`config.mk`:
```
export PLATFORM = asap7
export DESIGN_NAME = fifo_word_serializer
export DESIGN_NICKNAME = d
export VERILOG_FILES = /design/src/rtl/fifo_stream_pkg.sv /design/src/rtl/ser_byte_sel.sv /design/src/rtl/fifo_word_serializer.sv
export SDC_FILE = /design/constraint.sdc
export NUM_CORES = 1
export LEC_CHECK = 0
export BUFFER_PORTS_ARGS = -buffer_cell BUFx4_ASAP7_75t_R
export CORE_MARGIN = 2.5
export CORE_UTILIZATION = 55
export CORNER = TC
export CTS_BUF_LIST = BUFx8_ASAP7_75t_R
export DETAILED_ROUTE_END_ITERATION = 6
export PLACE_DENSITY_LB_ADDON = 0.05
export REMOVE_ABC_BUFFERS = 1
export SETUP_SLACK_MARGIN = 5.0
export SLEW_MARGIN = 5
export SYNTH_ARGS = -nofsm -noshare
export SYNTH_HDL_FRONTEND = slang
export SYNTH_SLANG_ARGS = --single-unit
```
`constraint.sdc`:
```
# times in ps, capacitances in fF
create_clock -name Clk -period 800 [get_ports Clk]
set_clock_uncertainty 10 [all_clocks]
set_input_delay 80 -clock Clk [delete_from_list [all_inputs] [get_ports Clk]]
set_output_delay 80 -clock Clk [all_outputs]
set_load 0.5 [all_outputs]
```
`src/rtl/fifo_stream_pkg.sv`:
```
// Shared types and default widths for the FIFO drain / byte stream path.
package fifo_stream_pkg;
  localparam int DEF_DATA_W = 32;
  localparam int DEF_BYTE_W = 8;

  typedef enum logic [1:0] {
    IDLE = 2'd0,
    LOAD = 2'd1,
    SEND = 2'd2
  } ser_state_t;
endpackage

```
`src/rtl/ser_byte_sel.sv`:
```
// Combinational byte picker: returns symbol idx of a word, MSB-first or LSB-first.
module ser_byte_sel #(
  parameter int DATA_W    = 32,
  parameter int BYTE_W    = 8,
  parameter int MSB_FIRST = 1,
  parameter int IDX_W     = 2
) (
  input  logic [DATA_W-1:0] word,
  input  logic [IDX_W-1:0]  idx,
  output logic [BYTE_W-1:0] sel
);
  localparam int NB = DATA_W / BYTE_W;

  always_comb begin
    sel = '0;
    for (int k = 0; k < NB; k++) begin
      if (idx == IDX_W'(k)) begin
        if (MSB_FIRST != 0) sel = word[DATA_W-1-k*BYTE_W -: BYTE_W];
        else                sel = word[k*BYTE_W +: BYTE_W];
      end
    end
  end
endmodule

```
`src/rtl/fifo_word_serializer.sv`:
```
// Pops one FIFO word at a time and streams it out as BYTE_W symbols over valid/ready.
// Optional SER_PARITY_EN adds a registered even-parity bit byte_par alongside byte_out.
module fifo_word_serializer
  import fifo_stream_pkg::*;
#(
  parameter int DATA_W    = DEF_DATA_W,
  parameter int BYTE_W    = DEF_BYTE_W,
  parameter int MSB_FIRST = 1,
  parameter int CNT_W     = 16
) (
  input  logic              Clk,
  input  logic              Rst,
  input  logic              EN,
  input  logic              fifo_empty,
  output logic              fifo_rd,
  input  logic [DATA_W-1:0] fifo_data,
  output logic [BYTE_W-1:0] byte_out,
  output logic              byte_valid,
  input  logic              byte_ready,
  output logic              busy,
  output logic [CNT_W-1:0]  words_sent,
`ifdef SER_PARITY_EN
  output logic              byte_par,
`endif
  output logic [1:0]        dbg_state
);
  localparam int NB    = DATA_W / BYTE_W;
  localparam int IDX_W = (NB > 1) ? $clog2(NB) : 1;
  localparam logic [IDX_W-1:0] LAST_IDX = IDX_W'(NB - 1);

  // Handshake: a byte moves on a posedge where byte_valid & byte_ready; once
  // byte_valid rises it stays high, with byte_out frozen, until that transfer.
  ser_state_t        state, state_nxt;
  logic [DATA_W-1:0] word_q;
  logic [IDX_W-1:0]  idx;
  logic [DATA_W-1:0] sel_word;
  logic [IDX_W-1:0]  sel_idx;
  logic [BYTE_W-1:0] sel_byte;
  logic              xfer;
  logic              last;

  assign xfer      = byte_valid & byte_ready;
  assign last      = (idx == LAST_IDX);
  assign dbg_state = state;

  always_ff @(posedge Clk) begin
    if (Rst) state <= IDLE;
    else     state <= state_nxt;
  end

  always_comb begin
    state_nxt = state;
    case (state)
      IDLE:    if (fifo_rd) state_nxt = LOAD;
      LOAD:    state_nxt = SEND;
      SEND:    if (xfer && last) state_nxt = IDLE;
      default: state_nxt = IDLE;
    endcase
  end

  // The LOAD path picks byte 0 straight from fifo_data; SEND picks the next byte of the held word.
  always_comb begin
    fifo_rd  = (state == IDLE) & EN & ~fifo_empty & ~Rst;
    busy     = (state != IDLE);
    sel_word = (state == LOAD) ? fifo_data : word_q;
    sel_idx  = (state == LOAD) ? '0 : idx + IDX_W'(1);
  end

  ser_byte_sel #(
    .DATA_W   (DATA_W),
    .BYTE_W   (BYTE_W),
    .MSB_FIRST(MSB_FIRST),
    .IDX_W    (IDX_W)
  ) u_sel (
    .word(sel_word),
    .idx (sel_idx),
    .sel (sel_byte)
  );

  always_ff @(posedge Clk) begin
    if (Rst) begin
      word_q     <= '0;
      idx        <= '0;
      byte_out   <= '0;
      byte_valid <= 1'b0;
      words_sent <= '0;
`ifdef SER_PARITY_EN
      byte_par   <= 1'b0;
`endif
    end else if (state == LOAD) begin
      word_q     <= fifo_data;
      idx        <= '0;
      byte_out   <= sel_byte;
      byte_valid <= 1'b1;
`ifdef SER_PARITY_EN
      byte_par   <= ^sel_byte;
`endif
    end else if (state == SEND && xfer) begin
      if (last) begin
        byte_valid <= 1'b0;
        words_sent <= words_sent + CNT_W'(1);
      end else begin
        idx      <= idx + IDX_W'(1);
        byte_out <= sel_byte;
`ifdef SER_PARITY_EN
        byte_par <= ^sel_byte;
`endif
      end
    end
  end
endmodule
```
==> results of run 1 <==
## worst max-delay path, stage by stage, from the launching register on
cell and delay (ps):
DFFHQNx1 110, INVx2 66, NAND2x1 103, BUFx3 76
OA22x2 39, OA211x2 25
## logic make-up (layout without fill, tap and decap cells)
group,count (synthesis),in the layout,synth area share (%)
AO/OA/AOI/OAI,100,100,27.3
XOR/XNOR,1,1,0.361
buffers and inverters,70,127,8.86
flip-flops,61,61,40.1
AND/OR/NAND/NOR,107,107,23.4
## how the worst min path moves through the flow
stage                   from  slack (ps)            end  depth (start not counted)
3_3_place_gp   words_sent[6]          47  words_sent[6]                          1
6_report       words_sent[6]          47  words_sent[6]                          1
3_5_place_dp   words_sent[6]          47  words_sent[6]                          1
2_1_floorplan  words_sent[6]          45  words_sent[6]                          1
4_1_cts        words_sent[6]          48  words_sent[6]                          1
5_1_grt        words_sent[6]          50  words_sent[6]                          1
## metrics by stage
| step | cell area [um2] | hold slack, ps | util, % |
|---|---|---|---|
| 6_report | 53.3 | 46.8 | 69.3 |
| 5_1_grt | 53.3 | 49.7 | 69.3 |
| 4_1_cts | 53.3 | 47.5 | 69.3 |
| 3_5_place_dp | 51.1 | 47.4 | 66.4 |
| 3_3_place_gp | 51.1 | 46.7 | 66.4 |
| 2_1_floorplan | 42.4 | 44.6 | - |
## cell type report
| type | count | area [um2] | share of cell area (%) |
|---|---|---|---|
| Timing Repair Buffer | 67 | 6.81 | 12.8 |
| Tap cell | 64 | 1.87 | 3.50 |
| Inverter | 44 | 1.94 | 3.64 |
| Clock buffer | 11 | 1.92 | 3.61 |
| Multi-Input combinational cell | 208 | 22.7 | 42.5 |
| Sequential cell | 61 | 17.8 | 33.4 |
| Clock inverter | 5 | 0.321 | 0.601 |
## routing by layer
metal	track usage, %	routed length, um	vias to the layer above
M7	0	0	-
M6	0	0	0
M5	2.60	51	0
M4	2.59	92	46
M3	10.6	426	184
M2	13.3	387	1819
M1	-	-	1316
## power by group
| part | leakage, nW | internal, mW | switching (mW) |
|---|---|---|---|
| logic | 34.9 | 0.0130 | 0.00900 |
| registers | 13.5 | 0.0956 | 0.00282 |
| clock network | 2.93 | 0.0484 | 0.0347 |
## flip-flops by register name, summed over array words and instances, names as in the netlist
| name | cells |
|---|---|
| idx | 2 |
| byte_valid | 1 |
| words_sent | 16 |
| byte_out | 8 |
| word_q | 32 |
| dbg_state | 2 |
## cell usage in the layout, fill, tap and decap left out, types with 10 or more instances in the layout
cell type,n
DFFHQNx1,61
BUFx4,65
NAND2x1,26
BUFx8,11
OR3x1,27
OA211x2,39
AO21x1,11
OA21x2,10
INVx1,45
AND3x1,10
==> metrics.cfg, run 1 <==
[routing]
avgRoutedWirePerCell_um = 2.08
vias = 3365
routed_wl_um = 957
antenna_left = 0
avgViaCountPerCell = 7.32
dr.pass1.iters = 4
drc_errors = 0
detail_route.iter0.violations = 93

[timing]
finalSetupViolCount = 0
slew_headroom_pct = 38.4
rsz0062_at_grt = no
setup_slack_ps = 350
worstMarginPinSlew_ps = 197
layout_min_cycle_time_ps = 450
max_freq_ghz = 2.22
tns_ps = 0
timing.final.crit_share_pct = 56.2
drv_slew = 0
final-hold-violation-count = 0

[synth]
yosysMostFrequentCell = DFFHQNx1
synthCells = 339
ys.flop_type = DFFHQNx1
synth_top_area_cell = DFFHQNx1
avgSynthCellArea_um2 = 0.131
syn_area_um2 = 44.4
synth_seq_cells = 61
synth_top_cells_by_count = DFFHQNx1 (61), INVx1 (43), OA211x2 (39), OR3x1 (27), NAND2x1 (26)
ys.warnings.count = 1
synthArstFlopShare_pct = 0
synth_cell_types = 34
yosysSeqAreaShare_pct = 40.1
synthTopCellsByArea = DFFHQNx1 (40%), OA211x2 (10%), OR3x1 (5.3%)
yosysTopAreaCellShare_pct = 40.1

[placement]
dpl.hpwl_um = 704
io_buffer_count = 65
gp_congestion = 0.549
dp_cells = 444
dp_slack_ps = 353

[floorplanning]
rows = 32
die_height_um = 14.0
start_util_pct = 57.7
die_area_um2 = 196
io_pins = 66
core_um2 = 77.0
die_w_um = 14.0

[power]
ir_drop_v = 0.00168
power_per_cell_area_nw_per_um2 = 3820
finalPower_uw = 204
p_leak_nw = 51.3

[run]
cap_violations = 0

[clocking]
clockBufferDepth = 2
clk_pin_slew_ps = 15
cts_resized = 0
cts_tree = done
cts_htree_levels = 3
cts.sinks = 61
root_buffer = BUFx8
clk_latency_ps = 52
holdBufCountCts = 0
numCtsBuffers = 9
post-cts-setup-buffers = 0

[critical_path]
crit_start = dbg_state[0]
cp-end-kind = flip-flop
r2r_cells = 5
critPathKind = reg -> reg
reg2reg_slack_ps = 350
start_kind = flip-flop
worstPathMaxFanout = 32
r2r-end = byte_out[7]
crit_path_end = byte_out[7]
crit_required_ps = 829
cp.arrival_ps = 479
reg2reg_from = dbg_state[0]

[layout]
final_cells = 460
nFillCells = 423
fin_nets = 428
drive_gt1_share_pct = 38.1
antenna_cells = 0
area_growth_syn_to_layout_pct = 20.1

[grt]
grtUsageTotal_pct = 5.93
grt_pass1_vias = 3064
grt_start_max_net_pins = 49
grt_pass1_wl_um = 1510
gr-total-overflow = 0

[hold_path]
worst_hold_path_type = reg -> reg

[outcome]
status = completed

(Power assumes the default switching activity.)
==> run 2, diff against run 1 <==
- ABC_AREA: unset -> 1
- CORE_UTILIZATION: 55 -> 52
- clock period: 800 -> 368 ps (I/O delays scaled with it)
==> run 2 against run 1 <==
Net effect: via count shrank 8.3%; largest cell class unchanged; critical path type unchanged; cell area grew 5.0%; largest power group unchanged; highest routed layer unchanged; register-to-register slack lost 300 ps; combinational power grew to 2.5 times the previous value; routed wire length shrank 5.0%.
==> metrics.cfg, run 2 <==
[outcome]
status = completed

[timing]
rsz0062_at_grt = no
tns_ps = 0  ; unchanged
drv_slew = 0  ; unchanged
max_freq_ghz = 3.18  ; +43%
layout_min_cycle_time_ps = 315  ; -135 ps
slew_headroom_pct = 49.5  ; +11 points
final-hold-violation-count = 0  ; unchanged
worstMarginPinSlew_ps = 162  ; -35.5 ps
timing.final.crit_share_pct = 85.5  ; +29 points
holdWs_ps = 10.9  ; -35.9 ps
finalSetupViolCount = 0  ; unchanged

[routing]
antenna_left = 0  ; unchanged
routed_wl_um = 909  ; -5.0%
dr.pass1.iters = 2  ; -2
avgViaCountPerCell = 6.16  ; -16%
vias = 3086  ; -8.3%
detail_route.iter0.violations = 67  ; -28%
drc_errors = 0  ; unchanged
avgRoutedWirePerCell_um = 1.81  ; -13%

[clocking]
clk_pin_slew_ps = 13  ; about the same
numCtsBuffers = 9  ; unchanged
cts.sinks = 61  ; unchanged
root_buffer = BUFx8
holdBufCountCts = 0  ; unchanged
cts_tree = done
cts_resized = 0  ; unchanged
clk_latency_ps = 52  ; about the same
clockBufferDepth = 2  ; unchanged
cts_htree_levels = 3  ; unchanged
post-cts-setup-buffers = 0  ; unchanged

[layout]
top_register = word_q
antenna_cells = 0  ; unchanged
largestRegisters = word_q: 32 flops, words_sent: 16 flops, byte_out: 8 flops
drive_gt1_share_pct = 30.0  ; -8.1 points
seq_area_um2 = 17.8  ; unchanged
multiInputGateArea_um2 = 25.0  ; +10%
fin_nets = 467  ; +9.1%
layout_commonest_cell = NOR2x1
area_growth_syn_to_layout_pct = 20.3
largest_reg_flops = 32  ; unchanged
final_cell_mix = NOR2x1 (99), BUFx4 (65), DFFHQNx1 (61), INVx1 (34), AO21x1 (34)
nFillCells = 506  ; +20%

[critical_path]
start_kind = flip-flop
critPathKind = reg -> reg
crit_required_ps = 396  ; -433 ps
cp-end-kind = flip-flop
cp.arrival_ps = 343  ; -136 ps
worstPathMaxFanout = 49  ; +53%

[power]
p_leak_nw = 51.9  ; +1.2%
combPwrFrac_pct = 12.8  ; +2.0 points
power_per_cell_area_nw_per_um2 = 7840  ; +110%
p_switching_uw = 101  ; +120%
switching_share_pct = 23.1  ; +0.24 points
sequentialPowerShare_pct = 48.1  ; -0.3 points
ir_drop_v = 0.00218  ; +30%
internal_power_uw = 338  ; +120%
clkPwrFrac_pct = 39.1  ; -1.7 points

[floorplanning]
die_area_um2 = 209  ; +6.9%
die_w_um = 14.5  ; +3.4%
io_pins = 66  ; unchanged
start_util_pct = 54.0  ; -3.7 points
die_height_um = 14.5  ; +3.4%
core_um2 = 86.3  ; +12%
rows = 34  ; +6.3%

[placement]
io_buffer_count = 65  ; unchanged
dpl.hpwl_um = 698  ; -0.84%
gp_congestion = 0.536  ; -2.5%

[hold_path]
worst_hold_path_type = in -> reg

[synth]
yosysTopAreaCellShare_pct = 38.2  ; -1.8 points
synthArstFlopShare_pct = 0  ; unchanged
ys.flop_type = DFFHQNx1
syn_area_um2 = 46.6  ; +4.8%
yosysMostFrequentCell = NOR2x1
avgSynthCellArea_um2 = 0.128  ; -2.6%
synth_cell_types = 33  ; -2.9%
synth_seq_cells = 61  ; unchanged
synth_top_cells_by_count = NOR2x1 (99), DFFHQNx1 (61), AO21x1 (34), INVx1 (33), NAND2x1 (22)
synthCells = 365  ; +7.7%
synthTopCellsByArea = DFFHQNx1 (38%), NOR2x1 (19%), AO21x1 (6.4%)
synth_top_area_cell = DFFHQNx1
ys.warnings.count = 1  ; unchanged
yosysSeqAreaShare_pct = 38.2  ; -1.8 points

[grt]
grt_pass1_wl_um = 1470  ; -2.5%
grt_start_max_net_pins = 50  ; +2.0%
grt_pass1_vias = 2983  ; -2.6%
grtUsageTotal_pct = 5.43  ; -0.50 points
gr-total-overflow = 0  ; unchanged

[run]
cap_violations = 0  ; unchanged

==> run 2: changes by cell type in the layout (fill, tap and decap cells not counted), moves of 4 or more <==
| cell | change |
|---|---|
| NOR3x1 | -4 |
| OR5x1 | -5 |
| NAND2x1 | -4 |
| AND3x1 | +5 |
| INVx1 | -11 |
| OR3x1 | -26 |
| OR2x2 | -7 |
| AOI21x1 | +6 |
| INVx2 | +5 |
| NOR2x1 | +92 |
| AO21x1 | +23 |
| OA211x2 | -34 |
| NOR2x2 | +6 |
| AO22x1 | -5 |
==> run 2: per-layer routing <==
metal / wire length [um] / track usage, % / part of all wire (%)
M2: 361 / 11.6 / 40
M3: 414 / 9.91 / 46
M4: 78 / 2.64 / 8.6
M5: 55 / 2.55 / 6.1
M6: 0 / 0 / 0
M7: 0 / 0 / 0
==> run 2: stage by stage <==
step	setup WS (ps)	util [%]	power [mW]	std cells	cell area (um2)
4_1_cts	65.9	64.9	0.441	501	56.0
5_1_grt	48.9	64.9	0.450	501	56.0
3_3_place_gp	67.8	62.5	0.273	487	53.9
6_report	53.4	64.9	0.439	501	56.0
3_5_place_dp	62.1	62.5	0.273	487	53.9
2_1_floorplan	11.9	-	0.250	349	44.8
==> run 2: final cells by class <==
| type | count | share of cell area [%] |
|---|---|---|
| clock buffer | 11 | 3.44 |
| clock inverter | 3 | 0.286 |
| inverter | 40 | 3.49 |
| multi-input combinational | 248 | 44.7 |
| sequential | 61 | 31.8 |
| tap | 68 | 3.54 |
| timing repair buffer | 70 | 12.8 |
==> run 2: worst max-delay path, stage by stage (launching register included) <==
cell,delay [ps]
DFFHQNx1,84
INVx4,30
NAND2x2,17
BUFx10,34
NOR2x1,21
AO21x1,31
OAI21x1,16
NOR2x1,16
AOI21x1,13
==> run 2: kinds of logic (layout without fill, tap and decap cells) <==
family | count (synthesis) | in the layout | share of synthesized area, %
compound gates | 79 | 79 | 17.9
flops | 61 | 61 | 38.2
xor+xnor | 1 | 1 | 0.345
buf+inv | 56 | 124 | 8.05
simple gates | 168 | 168 | 35.5
==> run 2: path summary, 6_finish.rpt <==
| path | cells past startpoint | slack [ps] | endpoint | start |
|---|---|---|---|---|
| worst min-delay path | 2 | 11 | dbg_state[0] | EN |
| worst min register to register | 2 | 56 | word_q[31] | word_q[31] |
| worst max-delay path | 8 | 53 | byte_out[1] | dbg_state[0] |
| worst max register to register | 8 | 53 | byte_out[1] | dbg_state[0] |
==> run 2: power by group through the flow <==
| stage | registers, mW | logic, mW | clock network, mW |
|---|---|---|---|
| floorplan | 0.217 | 0.0335 | 0 |
| CTS | 0.211 | 0.0568 | 0.173 |
| detailed placement | 0.217 | 0.0565 | 0 |
| global placement | 0.217 | 0.0563 | 0 |
| global route | 0.211 | 0.0593 | 0.180 |
| finish | 0.211 | 0.0563 | 0.172 |
==> run 3, diff against run 2 <==
- PLACE_DENSITY: unset -> 0.77
- PLACE_DENSITY_LB_ADDON: 0.05 -> unset
==> run 3 against run 2 <==
Net effect: final cell count increased by 0.20%; critical path depth down 1; clock power decreased by 4%; clock-buffer cell count decreased by 1; non-clock buffer count is the same; flip-flop and latch count unchanged; largest power group unchanged; critical path type unchanged; combinational power is essentially flat; register-to-register slack worse by 4 ps.
==> metrics.cfg, run 3 (synthesized netlist as in run 2, its figures left out) <==
[outcome]
status = completed

[clocking]
cts_resized = 0  ; unchanged
cts_tree = done
cts_htree_levels = 3  ; unchanged
cts.sinks = 61  ; unchanged
clk_pin_slew_ps = 14  ; about the same
numCtsBuffers = 9  ; unchanged
clk_latency_ps = 52  ; about the same
root_buffer = BUFx8
post-cts-setup-buffers = 0  ; unchanged
holdBufCountCts = 0  ; unchanged
clockBufferDepth = 2  ; unchanged

[timing]
worstMarginPinSlew_ps = 126  ; -35.9 ps
layout_min_cycle_time_ps = 319  ; +4.39 ps
finalSetupViolCount = 0  ; unchanged
max_freq_ghz = 3.14  ; -1.4%
rsz0062_at_grt = no
tns_ps = 0  ; unchanged
final-hold-violation-count = 0  ; unchanged
drv_slew = 0  ; unchanged
slew_headroom_pct = 60.7  ; +11 points
timing.final.crit_share_pct = 86.7  ; +1.2 points

[layout]
antenna_cells = 0  ; unchanged
fin_nets = 467  ; unchanged
largest_reg_flops = 32  ; unchanged
final_util_pct = 64.8  ; -0.10 points
nFillCells = 482  ; -4.7%
drive_gt1_share_pct = 29.7  ; -0.30 points
final_cell_mix = NOR2x1 (99), BUFx4 (65), DFFHQNx1 (61), INVx1 (36), AO21x1 (34)
area_growth_syn_to_layout_pct = 20.1
top_register = word_q
layout_commonest_cell = NOR2x1
largestRegisters = word_q: 32 flops, words_sent: 16 flops, byte_out: 8 flops

[power]
p_switching_uw = 103  ; +1.5%
internal_power_uw = 329  ; -2.5%
sequentialPowerShare_pct = 48.8  ; +0.7 points
combPwrFrac_pct = 13.0  ; +0.2 points
power_per_cell_area_nw_per_um2 = 7730  ; -1.4%
p_leak_nw = 51.8  ; -0.23%
ir_drop_v = 0.00286  ; +31%
clkPwrFrac_pct = 38.2  ; -0.9 points
switching_share_pct = 23.8  ; +0.71 points

[routing]
detail_route.iter0.violations = 66  ; -1.5%
avgRoutedWirePerCell_um = 1.83  ; +0.68%
avgViaCountPerCell = 6.17  ; +0.16%
vias = 3097  ; +0.36%
drc_errors = 0  ; unchanged
dr.pass1.iters = 3  ; +1
routed_wl_um = 917  ; +0.88%
antenna_left = 0  ; unchanged

[critical_path]
critPathKind = reg -> reg
worstPathMaxFanout = 15  ; -69%
cp-end-kind = flip-flop
start_kind = flip-flop
cp.arrival_ps = 355  ; +12 ps
crit_required_ps = 404  ; +8 ps

[run]
cap_violations = 0  ; unchanged

[floorplanning]
die_w_um = 14.5  ; unchanged
core_um2 = 86.3  ; unchanged
start_util_pct = 54.0  ; unchanged
rows = 34  ; unchanged
die_area_um2 = 209  ; unchanged
die_height_um = 14.5  ; unchanged
io_pins = 66  ; unchanged

[placement]
gp_congestion = 0.529  ; -1.2%
dpl.hpwl_um = 708  ; +1.3%
io_buffer_count = 65  ; unchanged

[hold_path]
worst_hold_path_type = in -> reg

[grt]
grt_pass1_wl_um = 1490  ; +1.0%
grt_start_max_net_pins = 42  ; -16%
grtUsageTotal_pct = 5.47  ; +0.040 points
gr-total-overflow = 0  ; unchanged
grt_pass1_vias = 3101  ; +4.0%

==> run 3: cell count changes in the layout (fill, tap and decap cells not counted), sizes merged <==
cell,before,now
BUF,81,80
INV,43,45
==> run 3: metrics by stage <==
step	power, mW	instance area [um2]	cells	hold WS [ps]	setup slack [ps]
final	0.432	55.9	502	8.15	49.0
after global routing	0.444	55.9	502	6.88	38.6
after CTS	0.434	55.9	502	8.14	51.5
after detailed placement	0.273	53.9	487	55.5	54.1
after global placement	0.273	53.9	487	55.2	58.2
after floorplan	0.250	44.8	349	21.5	11.9
==> run 3: cell type report <==
type / count / area, um2 / area share (%)
multi-input cells: 248 / 25.0 / 44.7
flip-flops and latches: 61 / 17.8 / 31.8
clock buffers: 10 / 1.75 / 3.13
well taps: 68 / 1.98 / 3.55
inverters: 40 / 1.95 / 3.49
clock inverters: 5 / 0.248 / 0.443
repair buffers: 70 / 7.19 / 12.9
==> run 3: final timing paths <==
kind / startpoint / to / slack (ps) / depth (start not counted)
worst max-delay path: dbg_state[1] / byte_out[0] / 49 / 7
worst min-delay path: EN / dbg_state[0] / 8 / 2
worst max register to register: dbg_state[1] / byte_out[0] / 49 / 7
worst min register to register: word_q[31] / word_q[31] / 56 / 2
==> run 3: per-layer routing <==
layer / wire length [um] / global-route usage (%)
M2: 366 / 11.7
M3: 403 / 9.76
M4: 88 / 2.58
M5: 58 / 2.84
M6: 0 / 0
M7: 0 / 0
==> run 3: power by group through the flow <==
stage / combinational, mW / sequential, mW / clock, mW
final: 0.0561 / 0.211 / 0.165
after global routing: 0.0590 / 0.211 / 0.174
after CTS: 0.0565 / 0.211 / 0.166
after detailed placement: 0.0563 / 0.217 / 0
after global placement: 0.0560 / 0.217 / 0
after floorplan: 0.0335 / 0.217 / 0
==> run 3: worst max-delay path, stage by stage, from the launching register on <==
cell      delay (ps)
DFFHQNx1          91
INVx4             19
NOR2x2            42
NOR2x2            48
NAND2x2           42
NOR2x1            23
AOI211x1          22
AOI21x1           12
